**config.mk**
```make
export PLATFORM = ihp-sg13g2
export DESIGN_NAME = seq_muladd
export DESIGN_NICKNAME = d
export VERILOG_FILES = /design/src/rtl/muladd_pkg.sv /design/src/rtl/muladd_step.sv /design/src/rtl/seq_muladd.sv
export SDC_FILE = /design/constraint.sdc
export NUM_CORES = 1
export LEC_CHECK = 0
export BUFFER_PORTS_ARGS = -buffer_cell sg13g2_buf_2
export CAP_MARGIN = 20
export CORE_MARGIN = 20
export CORE_UTILIZATION = 40
export DETAILED_ROUTE_END_ITERATION = 10
export PLACE_DENSITY = 0.56
export SLEW_MARGIN = 20
export SYNTH_ARGS = -nofsm -noshare
export SYNTH_HDL_FRONTEND = slang
export SYNTH_HIERARCHICAL = 1
export SYNTH_SLANG_ARGS = --single-unit
```
**constraint.sdc**
```tcl
create_clock -name clk -period 2.6 [get_ports clk]
set_input_delay 0.26 -clock clk [delete_from_list [all_inputs] [get_ports clk]]
set_output_delay 0.26 -clock clk [all_outputs]
set_load 0.05 [all_outputs]
```
**src/rtl/muladd_pkg.sv**
```systemverilog
// muladd_pkg: shared state encodings and sizing helpers for seq_muladd
package muladd_pkg;
  localparam logic [1:0] ST_IDLE = 2'd0;
  localparam logic [1:0] ST_RUN  = 2'd1;
  localparam logic [1:0] ST_DONE = 2'd2;
  function automatic int cnt_w(input int w);
    return $clog2(w + 1);
  endfunction
endpackage

```
**src/rtl/muladd_step.sv**
```systemverilog
// muladd_step: one combinational shift-add iteration of the sequential multiplier
module muladd_step #(
  parameter int W = 16
) (
  input  logic [W-1:0] acc,
  input  logic [W-1:0] mcand,
  input  logic         bit_in,
  output logic [W-1:0] acc_nx,
  output logic [W-1:0] mcand_nx
);
  assign acc_nx   = bit_in ? acc + mcand : acc;
  assign mcand_nx = mcand << 1;
endmodule

```
**src/rtl/seq_muladd.sv**
```systemverilog
// seq_muladd: sequential X = Q*D + R reconstructor; MULADD_REMCHK_EN adds the rem_err (R >= D) flag
module seq_muladd
  import muladd_pkg::*;
#(
  parameter int WIDTH = 8
) (
  input  logic               clk,
  input  logic               rst,
  input  logic               in_valid,
  output logic               in_ready,
  input  logic [WIDTH-1:0]   q_in,
  input  logic [WIDTH-1:0]   d_in,
  input  logic [WIDTH-1:0]   r_in,
  output logic               out_valid,
  input  logic               out_ready,
`ifdef MULADD_REMCHK_EN
  output logic [2*WIDTH-1:0] x_out,
  output logic               rem_err
`else
  output logic [2*WIDTH-1:0] x_out
`endif
);
  localparam int CNT_W = cnt_w(WIDTH);
  localparam int W2 = 2 * WIDTH;
  logic [1:0]       state;
  logic [W2-1:0]    acc, mcand, acc_nx, mcand_nx, x_q;
  logic [WIDTH-1:0] mplier;
  logic [CNT_W-1:0] cnt;
  logic             accept, last;
  assign in_ready  = state == ST_IDLE;
  assign out_valid = state == ST_DONE;
  assign x_out     = x_q;
  assign accept    = in_valid && in_ready;
  assign last      = cnt == CNT_W'(WIDTH - 1);
  muladd_step #(.W(W2)) u_step (
    .acc      (acc),
    .mcand    (mcand),
    .bit_in   (mplier[0]),
    .acc_nx   (acc_nx),
    .mcand_nx (mcand_nx)
  );
  // x_q snapshots the final accumulator so x_out stays 0 until the first result and never shows partial sums
  always_ff @(posedge clk) begin
    if (rst) begin
      state  <= ST_IDLE;
      acc    <= '0;
      mcand  <= '0;
      mplier <= '0;
      cnt    <= '0;
      x_q    <= '0;
    end else if (accept) begin
      state  <= ST_RUN;
      acc    <= W2'(r_in);
      mcand  <= W2'(d_in);
      mplier <= q_in;
      cnt    <= '0;
    end else if (state == ST_RUN) begin
      acc    <= acc_nx;
      mcand  <= mcand_nx;
      mplier <= mplier >> 1;
      cnt    <= cnt + CNT_W'(1);
      if (last) begin
        state <= ST_DONE;
        x_q   <= acc_nx;
      end
    end else if (out_valid && out_ready) begin
      state <= ST_IDLE;
    end
  end
`ifdef MULADD_REMCHK_EN
  always_ff @(posedge clk) begin
    if (rst) rem_err <= 1'b0;
    else if (accept) rem_err <= r_in >= d_in;
  end
`endif
endmodule

```
==> summary.md, run 1 <==
The run finished, with violations left. The final reports fail on max-fanout violations. Setup repair after global routing left no endpoint under its margin. The count of state elements after synthesis is 62, and the relative area change from synthesis to final layout is 15.0%. The max-cap check violation count came out at 0. The total global routing track utilization was 0.0603; the largest fanout of any net on the critical path was 7. Dividing the synthesized area by the synthesized cell count gives 15.0 sq um.

Summed over all layers, the global routing overflow is 0. The run gives 454 as the cell count after synthesis. In this run the clock root is driven by a buf_4. At the worst endpoint, the arrival time is 2.24 ns.

The share of final-layout standard cells stronger than drive strength 1 was 0.158; the number of standard cells in the final layout excluding fillers was 564. For the count of buffers added by post-CTS timing repair for setup, the log shows 0. The total count of max-transition violations in the final report was 0. The sequential area share after synthesis was 0.446; the die outline width was 171 microns. The detailed-route via count is 3,111.

The relative max-transition margin was 0.831; the total die area was 0.0291 sq mm. Main flop type after synthesis: dfrbpq_1. For the initial detailed-routing violation count, the log shows 134.

In this design, the stage delay of the slowest critical-path cell is 0.24 ns. After synthesis, the cell types taking the most area are dfrbpq_1 (45%), nand2_1 (9.4%), xnor2_1 (5.5%). The fraction of the cycle the final worst path needs was 0.782. The final critical-path required period works out to 2.03 ns. Number of tapcells: 0. Dividing total power by cell area gives a power density of 292 mW/mm^2. The tools report the wire length reported by the detailed router as 12,300 microns.

The analysis attributes to cell leakage a power of 0.550 uW. The slack of the worst reg-to-reg path is 0.57 ns, and the worst setup margin is 0.567 ns. The tools report the total negative setup slack as 0 ns. The library cell used most frequently in the layout, excluding fill and tap cells, is nand2_1. The worst setup path is launched from a flip-flop. For the number of global-route vias before repair, the log shows 3,224. The number of gates resized after cts was 0. The tools report the worst slack after detailed placement as 0.569 ns. Entering global routing, the biggest net connects 17 pins. The largest vdd supply drop is 3.89 mV, and the actual transition at the worst max-transition pin is 0.424 ns.

The slowest stage of the critical path is the or4_1 cell. The die is 171 microns tall. The run gives 0.34 ns as the insertion delay of the later-clocked pin in the worst-skew pair. Setup violations remaining at the end of the flow were counted as 0.

The run gives 20,000 microns as the first-pass GRT wire length. The setup path with the least slack is of type flip-flop to flip-flop. After clock tree synthesis, the clock-pin slew on the worst setup and hold paths is 0.03 ns. Hold repair after CTS inserted 0 buffers. After filler insertion, the fill cell instance count of the layout stands at 1,010. Total I/O pin count: 46. Initial cell density of the core: 0.420. The cell occurring most often along the worst timing path is o21ai_1.

The area share of the largest cell type after synthesis works out to 0.446. Summing all placed instances gives a cell area of 0.00744 sq mm. The HPWL after detailed placement was 9480 microns; the area of the placeable core was 0.0162 sq mm.

In this run the cell area of the synthesized design comes to 0.00681 sq mm. In this run the worst hold path is classified as primary input to flip-flop. The tree built by TritonCTS fans out to 62 sinks. The run gives 545 as the number of placed instances, taps included. TritonCTS built the clock tree.

For this run, the top clock speed supported by timing is 0.492 GHz. The run gives 0.495 as the weighted congestion reported at the end of routability-driven placement. Buffers inserted during clock tree synthesis total 17. After routing the design area is 0.00784 sq mm. The number of buffers and inverters on the critical path is 0. The clock passes through at most 2 buffers. The number of different library cells used by synthesis comes to 40. After detailed routing, the average wire length per cell comes to 21.8 microns.

The max-fanout violation count came out at 1. The detail route stage leaves a number of antenna-violating nets equal to 0. Grouping stages by cell kind, the critical path spends the most delay in compound AO/OA/AOI/OAI gates.

The biggest area contributor in the post-synthesis netlist is dfrbpq_1. The tools report the final-stage net count as 592. The library cells used most frequently in the layout, excluding fill and tap cells, are nand2_1 (88), dfrbpq_1 (62), tiehi (62). The kind of capture point of the worst setup path was a flip-flop.

The floorplan has 33 rows. The critical path goes through a21o_1 > a221oi_1 > nand3b_1 > o21ai_1 > a221oi_1 > o21ai_1 > and2_2 > o21ai_1 > a22oi_1 > or4_1 > nand2_1 > a21oi_1. Initial antenna violation count: 0. For this run, the number of Yosys warnings is 4.

At the worst endpoint, the required time is 2.81 ns. Number of hold-slack violations in the final timing report: 0. The clock tree synthesis step divided the H-tree into 4 levels. For this run, design rule violations remaining after detail routing come to 0. The count of antenna diodes in the layout was 0. The via density per instance is 5.52, and the post-route clock skew is 0.00520 ns. The detailed-router iteration count before antenna repair is 4.

The count of buffers added on input and output ports is 45.
power by group:
part | switching, uW | internal (uW)
clock | 267 | 465
sequential | 31.0 | 1340
combinational | 110 | 77.3
metrics by stage:
stage	total power, uW	utilization	hold slack, ns
2_1_floorplan	1520	-	0.280
3_3_place_gp	1560	0.458	0.289
3_5_place_dp	1570	0.458	0.286
4_1_cts	2310	0.483	0.0607
5_1_grt	2380	0.483	0.0515
6_report	2290	0.483	0.0711
worst reg2reg max path, stage delays in order (launching register included):
cell and delay, ns:
dfrbpq_1 0.23, a21o_1 0.14, a221oi_1 0.18, nand3b_1 0.14, o21ai_1 0.12, a221oi_1 0.20
o21ai_1 0.15, and2_2 0.13, o21ai_1 0.16, a22oi_1 0.12, or4_1 0.24, nand2_1 0.04
a21oi_1 0.06
synthesized netlist by cell type, drive strengths merged (5+ instances only):
| cell | count |
|---|---|
| nand2 | 98 |
| dfrbpq | 62 |
| a21oi | 49 |
| buf | 44 |
| inv | 28 |
| nor2 | 28 |
| xnor2 | 26 |
| a221oi | 25 |
| o21ai | 23 |
| nand2b | 21 |
| nor2b | 6 |
| nor4 | 6 |
| xor2 | 5 |
layer usage:
metal   wire length (microns)  vias up  track usage  part of all wire
Metal5                      0        -            0                 0
Metal3                   5680       25       0.0980              0.46
Metal2                   6560     1378        0.149              0.53
Metal1                      -     1708            -                 -
Metal4                     79        0            0            0.0064
sequential cells by signal, summed over array words and instances (netlist names):
| register | count |
|---|---|
| x_out | 16 |
| mplier | 8 |
| mcand | 16 |
| state | 2 |
| acc | 16 |
| cnt | 4 |
final timing paths:
kind                               start        end  depth (start not counted)
worst max-delay path            mcand[3]    acc[14]                         12
worst max register to register  mcand[3]    acc[14]                         12
worst min register to register  x_out[8]   x_out[8]                          2
worst min-delay path                 rst  mplier[7]                          2
cells by family (layout without fill, tap and decap cells):
family                    count (synthesis)  count (layout)  synth area share
AOI/OAI and AO/OA                       104             104             0.170
xor gates and xnor gates                 31              31            0.0660
other                                     2              63           0.00213
DFF                                      62              62             0.446
buffers and inverters                    72             121            0.0868
and+or+nand+nor                         182             182             0.226
muxes                                     1               1           0.00266
cell type report:
cell class / instances / area [sq um] / share of cell area
Multi-Input combinational cell: 318 / 3170 / 0.404
Sequential cell: 62 / 3040 / 0.388
Timing Repair Buffer: 74 / 619 / 0.0789
Tie cell: 63 / 457 / 0.0583
Clock buffer: 17 / 392 / 0.0500
Inverter: 28 / 152 / 0.0194
Clock inverter: 2 / 10.9 / 0.00139
(Power assumes the default switching activity.)
==> inputs of run 2 (changes only) <==
Clock period 2.6 ns to 2 ns, I/O delays scaled along.
==> summary.md, run 2 (same netlist as run 1, synthesis figures left out) <==
The part of the total power dissipated in combinational logic is 0.086 (+0.004), and the insertion delay of the later-clocked pin in the worst-skew pair is 0.34 ns (about the same). For the sequential fraction of design power, the log shows 0.594 (-0.004). The final reports fail on max-fanout violations. The tools report the total count of max-transition violations in the final report as 0 (unchanged).

STA classifies the critical path endpoint as a flip-flop. The final critical-path required period is 1.98 ns (-0.0546 ns), and the initial antenna violation count is 0 (unchanged). The count of cells along the worst register-to-register path works out to 12 (unchanged). Average wire length per cell after detail routing: 22.0 microns (+0.50%).

TritonCTS sink count: 62 (unchanged). The run finished, with violations left. The relative area change from synthesis to final layout is 17.0%, and the arrival time reported for the critical path endpoint is 2.19 ns (-0.05 ns).

The logs give 2 (unchanged) for the maximum buffer depth of the clock tree and 9680 microns (+2.2%) for the HPWL after detailed placement. The number of rows in the core area came out at 33 (unchanged). For the count of antenna-violating nets left after detailed routing, the log shows 0 (unchanged). Actual transition at the worst max-transition pin: 0.439 ns (+0.0156 ns).

Root buffer selected by CTS: buf_4. In this run the worst hold path is classified as primary input to flip-flop. The via density per instance is 5.42 (-1.7%), and the number of standard cells in the final layout excluding fillers is 578 (+2.5%). The clock slew seen by the registers of the worst setup and hold paths was 0.03 ns (about the same); the total negative setup slack was 0 ns (unchanged).

The number of setup violations in the final report is 0 (unchanged), and the max-cap check violation count is 0 (unchanged). The tools report the startpoint of the lowest-slack register-to-register path as mcand[0]. The final-stage net count was 606 (+2.4%); the total power divided by cell area was 376 mW/mm^2 (+29%).

Total die area: 0.0291 sq mm (unchanged). The worst min-delay path startpoint was q_in[7]. Share of final-layout standard cells stronger than drive strength 1: 0.173 (+0.0152). The maximum cell stage delay along the critical path came out at 0.22 ns (-0.02 ns).

The total I/O pin count is 46 (unchanged), and the relative max-transition margin is 0.825 (-0.00624). The max-fanout violation count is 1 (unchanged). The endpoint identified for the worst register-to-register timing path is x_out[14]. Die outline width: 171 microns (unchanged). Critical path start-end classification: flip-flop to flip-flop. The logs give 0.548 uW (-0.35%) for the leakage component of the power and 179 (+34%) for the initial detailed-routing violation count.

The area of the placeable core came out at 0.0162 sq mm (unchanged). The count of port buffers added during placement came out at 45 (unchanged). The number of hold-slack violations in the final timing report is 0 (unchanged), and the number of clock buffers inserted by TritonCTS is 17 (unchanged). In the layout the commonest cells are nand2_1 (88), tiehi (62), dfrbpq_1 (55). The run gives 0 (unchanged) as the number of tapcells. Number of stages on the worst hold path: 3 (+1). Largest fanout of any net on the critical path: 4 (-3). The cell occurring most often along the worst timing path was o21ai_1. The tools report the pin count of the biggest net entering global routing as 17 (unchanged). For the required time reported for the critical path endpoint, the log shows 2.21 ns (-0.60 ns). STA classifies the critical path startpoint as a flip-flop.

The switching part of the total power is 0.180 (+0.00226). For the net switching component of the power, the log shows 540 uW (+33%). The detailed-route via count was 3,134 (+0.74%); the number of placed instances, taps included was 548 (+0.55%). For the residual overflow from global routing, the log shows 0 (unchanged). For the design internal power, the log shows 2450 uW (+31%). The run gives 0.494 (-0.26%) as the weighted congestion reported at the end of routability-driven placement.

The run gives 3,303 (+2.5%) as the number of global-route vias before repair. The total global routing track utilization was 0.0619 (+0.00162); the largest vdd supply drop was 13.1 mV (+240%). TritonCTS built the clock tree.

The number of DRC violations after detailed routing is 0 (unchanged), and the height of the die is 171 microns (unchanged). Leaving out fill and tap cells, the most frequent cell in the layout is nand2_1. The logs give 20,500 microns (+2.6%) for the first-pass GRT wire length and 12,700 microns (+3.0%) for the wire length reported by the detailed router. The count of antenna diodes in the layout was 0 (unchanged); the initial cell density of the core was 0.420 (unchanged).

Setup repair after global routing could not meet its margin everywhere. Among all stages on the critical path, the largest delay is contributed by a221oi_1. The detailed-router iteration count before antenna repair is 6 (+2), and the number of H-tree branching levels is 4 (unchanged).

The portion of total power attributed to the clock network was 0.320 (about the same). The critical path goes through a21o_1 > a221oi_1 > nand3b_1 > o21ai_1 > a221oi_1 > o21ai_1 > and2_2 > o21ai_1 > and4_1 > or4_1 > nand2_2 > a21oi_2. Worst-case hold path end point: mplier[7]. The fraction of the cycle the final worst path needs came out at 0.989 (+0.207).

The upper clock frequency limit is 0.505 GHz (+2.8%), and the slack of the worst reg-to-reg path is 0.02 ns (-0.55 ns). The post-route clock skew came out at 0.00564 ns (+0.000441 ns).
## run 2: cell types whose count changed in the layout (fill, tap and decap cells not counted), sizes merged
cell and delta:
buf +14
## run 2: cell type report
| type | instances | area [sq um] |
|---|---|---|
| Clock buffer | 17 | 392 |
| Clock inverter | 2 | 10.9 |
| Fill cell | 988 | 8260 |
| Inverter | 28 | 152 |
| Multi-Input combinational cell | 318 | 3190 |
| Sequential cell | 62 | 3050 |
| Tie cell | 63 | 457 |
| Timing Repair Buffer | 88 | 722 |
## run 2: routing by layer
metal,wire (microns),vias up,GRT usage
Metal4,135,0,0
Metal3,5730,35,0.101
Metal5,0,-,0
Metal1,-,1737,-
Metal2,6830,1362,0.152
## run 2: worst max path at each step
stage	end	slack [ns]	depth (start not counted)	startpoint
after global placement	x_out[15]	0.09	12	mcand[3]
after CTS	x_out[15]	0.01	12	mcand[3]
after floorplan	x_out[15]	0.27	12	mcand[0]
after global routing	x_out[14]	-0.14	12	acc[0]
after detailed placement	x_out[14]	0.02	12	mcand[1]
final	x_out[14]	0.02	12	mcand[0]
## run 2: timing repair
item / 4_1_cts / 5_1_grt
hold buffers: 0 / 0
setup endpoints to repair: 0 / 6
gates resized for setup: 0 / 10
setup buffers: 0 / 11
## run 2: worst max-delay path, delay by kind of cell (launching register included)
kind             cells  cell delay [ns]
flip-flops           1             0.19
AO/OA/AOI/OAI        7             1.04
AND/OR/NAND/NOR      5             0.62
## run 2: power by group through the flow
stage	Combinational (uW)	Sequential (uW)	Clock, uW
2_1_floorplan	197	1780	0
3_3_place_gp	245	1790	0
3_5_place_dp	244	1790	0
4_1_cts	246	1780	985
5_1_grt	290	1780	1040
6_report	258	1780	958
## run 2: per-stage QoR
stage	instance area [sq um]	setup slack, ns	hold slack, ns	power [uW]	util
after global placement	7460	0.0900	0.285	2030	0.460
after global routing	7970	-0.137	0.0113	3110	0.491
after CTS	7860	0.0108	0.0317	3010	0.485
after detailed placement	7460	0.0235	0.289	2040	0.460
final	7970	0.0211	0.0375	2990	0.491
after floorplan	7260	0.270	0.280	1980	-
==> inputs of run 3 (changes only) <==
Settings changed: CORE_UTILIZATION 40 to 47, PLACE_DENSITY 0.56 to 0.64.
==> summary.md, run 3 (same netlist as run 1, synthesis figures left out) <==
The slowest stage of the critical path belongs to the cell dfrbpq_1. The max-cap check violation count was 0 (unchanged); the required time reported for the critical path endpoint was 2.21 ns (about the same). The final design instance area without fill is 0.00801 sq mm (+0.50%). The upper clock frequency limit is 0.526 GHz (+4.1%). The initial detailed-routing violation count came out at 178 (-0.56%). The number of tapcells was 0 (unchanged); the relative area change from synthesis to final layout was 17.6%. Max-fanout violation count: 1 (unchanged).

Final critical-path required period: 1.90 ns (-0.0784 ns). For the residual overflow from global routing, the log shows 0 (unchanged). The library cell used most frequently in the layout, excluding fill and tap cells, is nand2_1. Kind of capture point of the worst setup path: a flip-flop. The initial cell density of the core came out at 0.485 (+0.0646).

The tools report the detailed-route via count as 3,200 (+2.1%). The tools report the root buffer selected by CTS as buf_4. The tools report the number of setup violations in the final report as 0 (unchanged). Worst slack after detailed placement: 0.115 ns (+0.0919 ns). The detailed-router iteration count before antenna repair came out at 4 (-2). The total buffers and inverters traversed by the critical path was 0 (unchanged); the relative max-transition margin was 0.838 (+0.0132). The via density per instance is 5.50 (+1.4%). Arrival time reported for the critical path endpoint: 2.11 ns (-0.08 ns). Clock slew seen by the registers of the worst setup and hold paths: 0.03 ns (about the same). The run finished, with violations left. Setup repair after global routing could not meet its margin everywhere. The tools report the total global routing track utilization as 0.0649 (+0.00298). Wire length reported by the detailed router: 11,900 microns (-6.4%).

The overall power consumption was 2990 uW (-0.19%). The maximum cell stage delay along the critical path is 0.23 ns (about the same). The library cells used most frequently in the layout, excluding fill and tap cells, are nand2_1 (88), tiehi (62), dfrbpq_1 (56). The total I/O pin count was 46 (unchanged); the first-pass GRT wire length was 19,500 microns (-5.0%).

Grouping stages by cell kind, the critical path spends the most delay in compound AO/OA/AOI/OAI gates. The count of antenna diodes in the layout was 0 (unchanged); the count of port buffers added during placement was 45 (unchanged). Final-stage net count: 610 (+0.66%). The checks that failed: max-fanout violations. The logs give 0 (unchanged) for the initial antenna violation count and 9240 microns (-4.6%) for the HPWL after detailed placement. Count of antenna-violating nets left after detailed routing: 0 (unchanged). The number of hold-slack violations in the final timing report came out at 0 (unchanged). TritonCTS built the clock tree. The total die area was 0.0257 sq mm (-12%). The insertion delay of the later-clocked pin in the worst-skew pair was 0.33 ns (about the same).

The height of the die was 160 microns (-5.9%); the actual transition at the worst max-transition pin was 0.406 ns (-0.0331 ns). The total count of max-transition violations in the final report came out at 0 (unchanged). The number of global-route vias before repair is 3,305 (+0.061%), and the hold-fix buffer count after cts is 0 (unchanged).

The cell occurring most often along the worst timing path was o21ai_1. For the largest vdd supply drop, the log shows 6.44 mV (-51%). The number of DRC violations after detailed routing was 0 (unchanged); the TritonCTS sink count was 62 (unchanged). The tools report the area of the placeable core as 0.0141 sq mm (-13%). The post-route clock skew is 0.00413 ns (-0.00151 ns), and the post-detailed-placement cell area is 0.00749 sq mm (+0.36%). Fraction of the cycle the final worst path needs: 0.950 (-0.0392). Traced cell by cell, the critical path runs through a22oi_1 > nor4_2 > nor4_2 > o21ai_1 > a221oi_1 > o21ai_1 > and2_2 > o21ai_1 > a22oi_1 > or4_1 > nand2_1 > a21oi_1. The share of final-layout standard cells stronger than drive strength 1 was 0.170 (-0.00291).

The number of clock buffers inserted by TritonCTS was 17 (unchanged); the leakage component of the power was 0.412 uW (-25%). The number of rows in the core area came out at 31 (-6.1%). Die outline width: 160 microns (-5.9%). The pin count of the biggest net entering global routing is 17 (unchanged). The worst setup margin came out at 0.0995 ns (+0.0784 ns).

The total power divided by cell area was 373 mW/mm^2 (-0.69%). The largest fanout of any net on the critical path is 6 (+2), and the number of H-tree branching levels is 4 (unchanged). The worst setup path is launched from a flip-flop. The average wire length per cell after detail routing is 20.4 microns (-7.1%). The critical path start-end classification was flip-flop to flip-flop.

For the weighted congestion reported at the end of routability-driven placement, the log shows 0.503 (+1.9%). The worst hold-check path type was primary input to flip-flop. The maximum buffer depth of the clock tree was 2 (unchanged).
[run 3: cell count changes in the layout (fill, tap and decap cells not counted)]
cell	previous run	this run
buf_1	42	47
buf_2	46	45
dfrbpq_1	55	56
dfrbpq_2	7	6
nor3_1	0	1
nor3_2	2	1
nor4_1	5	3
nor4_2	1	3
[run 3: path summary, 6_finish.rpt]
kind,start,endpoint,slack [ns],cells past startpoint
setup / recovery,mcand[5],acc[14],0.1,12
hold / removal,rst,mplier[7],0.03,2
setup reg to reg,mcand[5],acc[14],0.1,12
hold reg to reg,x_out[13],x_out[13],0.30,2
[run 3: area by class of cell]
cell class / count / area [sq um]
tie: 63 / 457
clock inverter: 2 / 10.9
sequential: 62 / 3050
timing repair buffer: 92 / 749
multi-input combinational: 318 / 3200
fill: 807 / 6050
clock buffer: 17 / 392
inverter: 28 / 152
[run 3: layer usage]
layer   global-route usage  vias up  routed length (microns)
Metal1                   -     1752                        -
Metal2               0.166     1412                     6560
Metal4                   0        0                      157
Metal5                   0        -                        0
Metal3               0.101       36                     5160
[run 3: through the flow]
| step | util | hold WS (ns) | setup TNS, ns | std cells |
|---|---|---|---|---|
| after global routing | 0.570 | 0.00906 | -0.0779 | 582 |
| after global placement | 0.532 | 0.281 | 0 | 552 |
| after floorplan | - | 0.280 | 0 | 515 |
| after detailed placement | 0.532 | 0.287 | 0 | 552 |
| after CTS | 0.561 | 0.0172 | 0 | 571 |
| final | 0.570 | 0.0256 | 0 | 582 |
[run 3: worst register-to-register path, stage by stage (launching register included)]
cell	delay, ns
dfrbpq_1	0.23
a22oi_1	0.20
nor4_2	0.08
nor4_2	0.14
o21ai_1	0.09
a221oi_1	0.20
o21ai_1	0.14
and2_2	0.12
o21ai_1	0.14
a22oi_1	0.11
or4_1	0.22
nand2_1	0.04
a21oi_1	0.06
[run 3: power breakdown]
part	switching, uW	internal [uW]
combinational	154	109
clock	344	604
sequential	35.6	1740
[run 3: repair_timing]
action	4_1_cts	5_1_grt
setup buffers	0	11
endpoints found under the setup margin	0	6
resized for setup	0	10
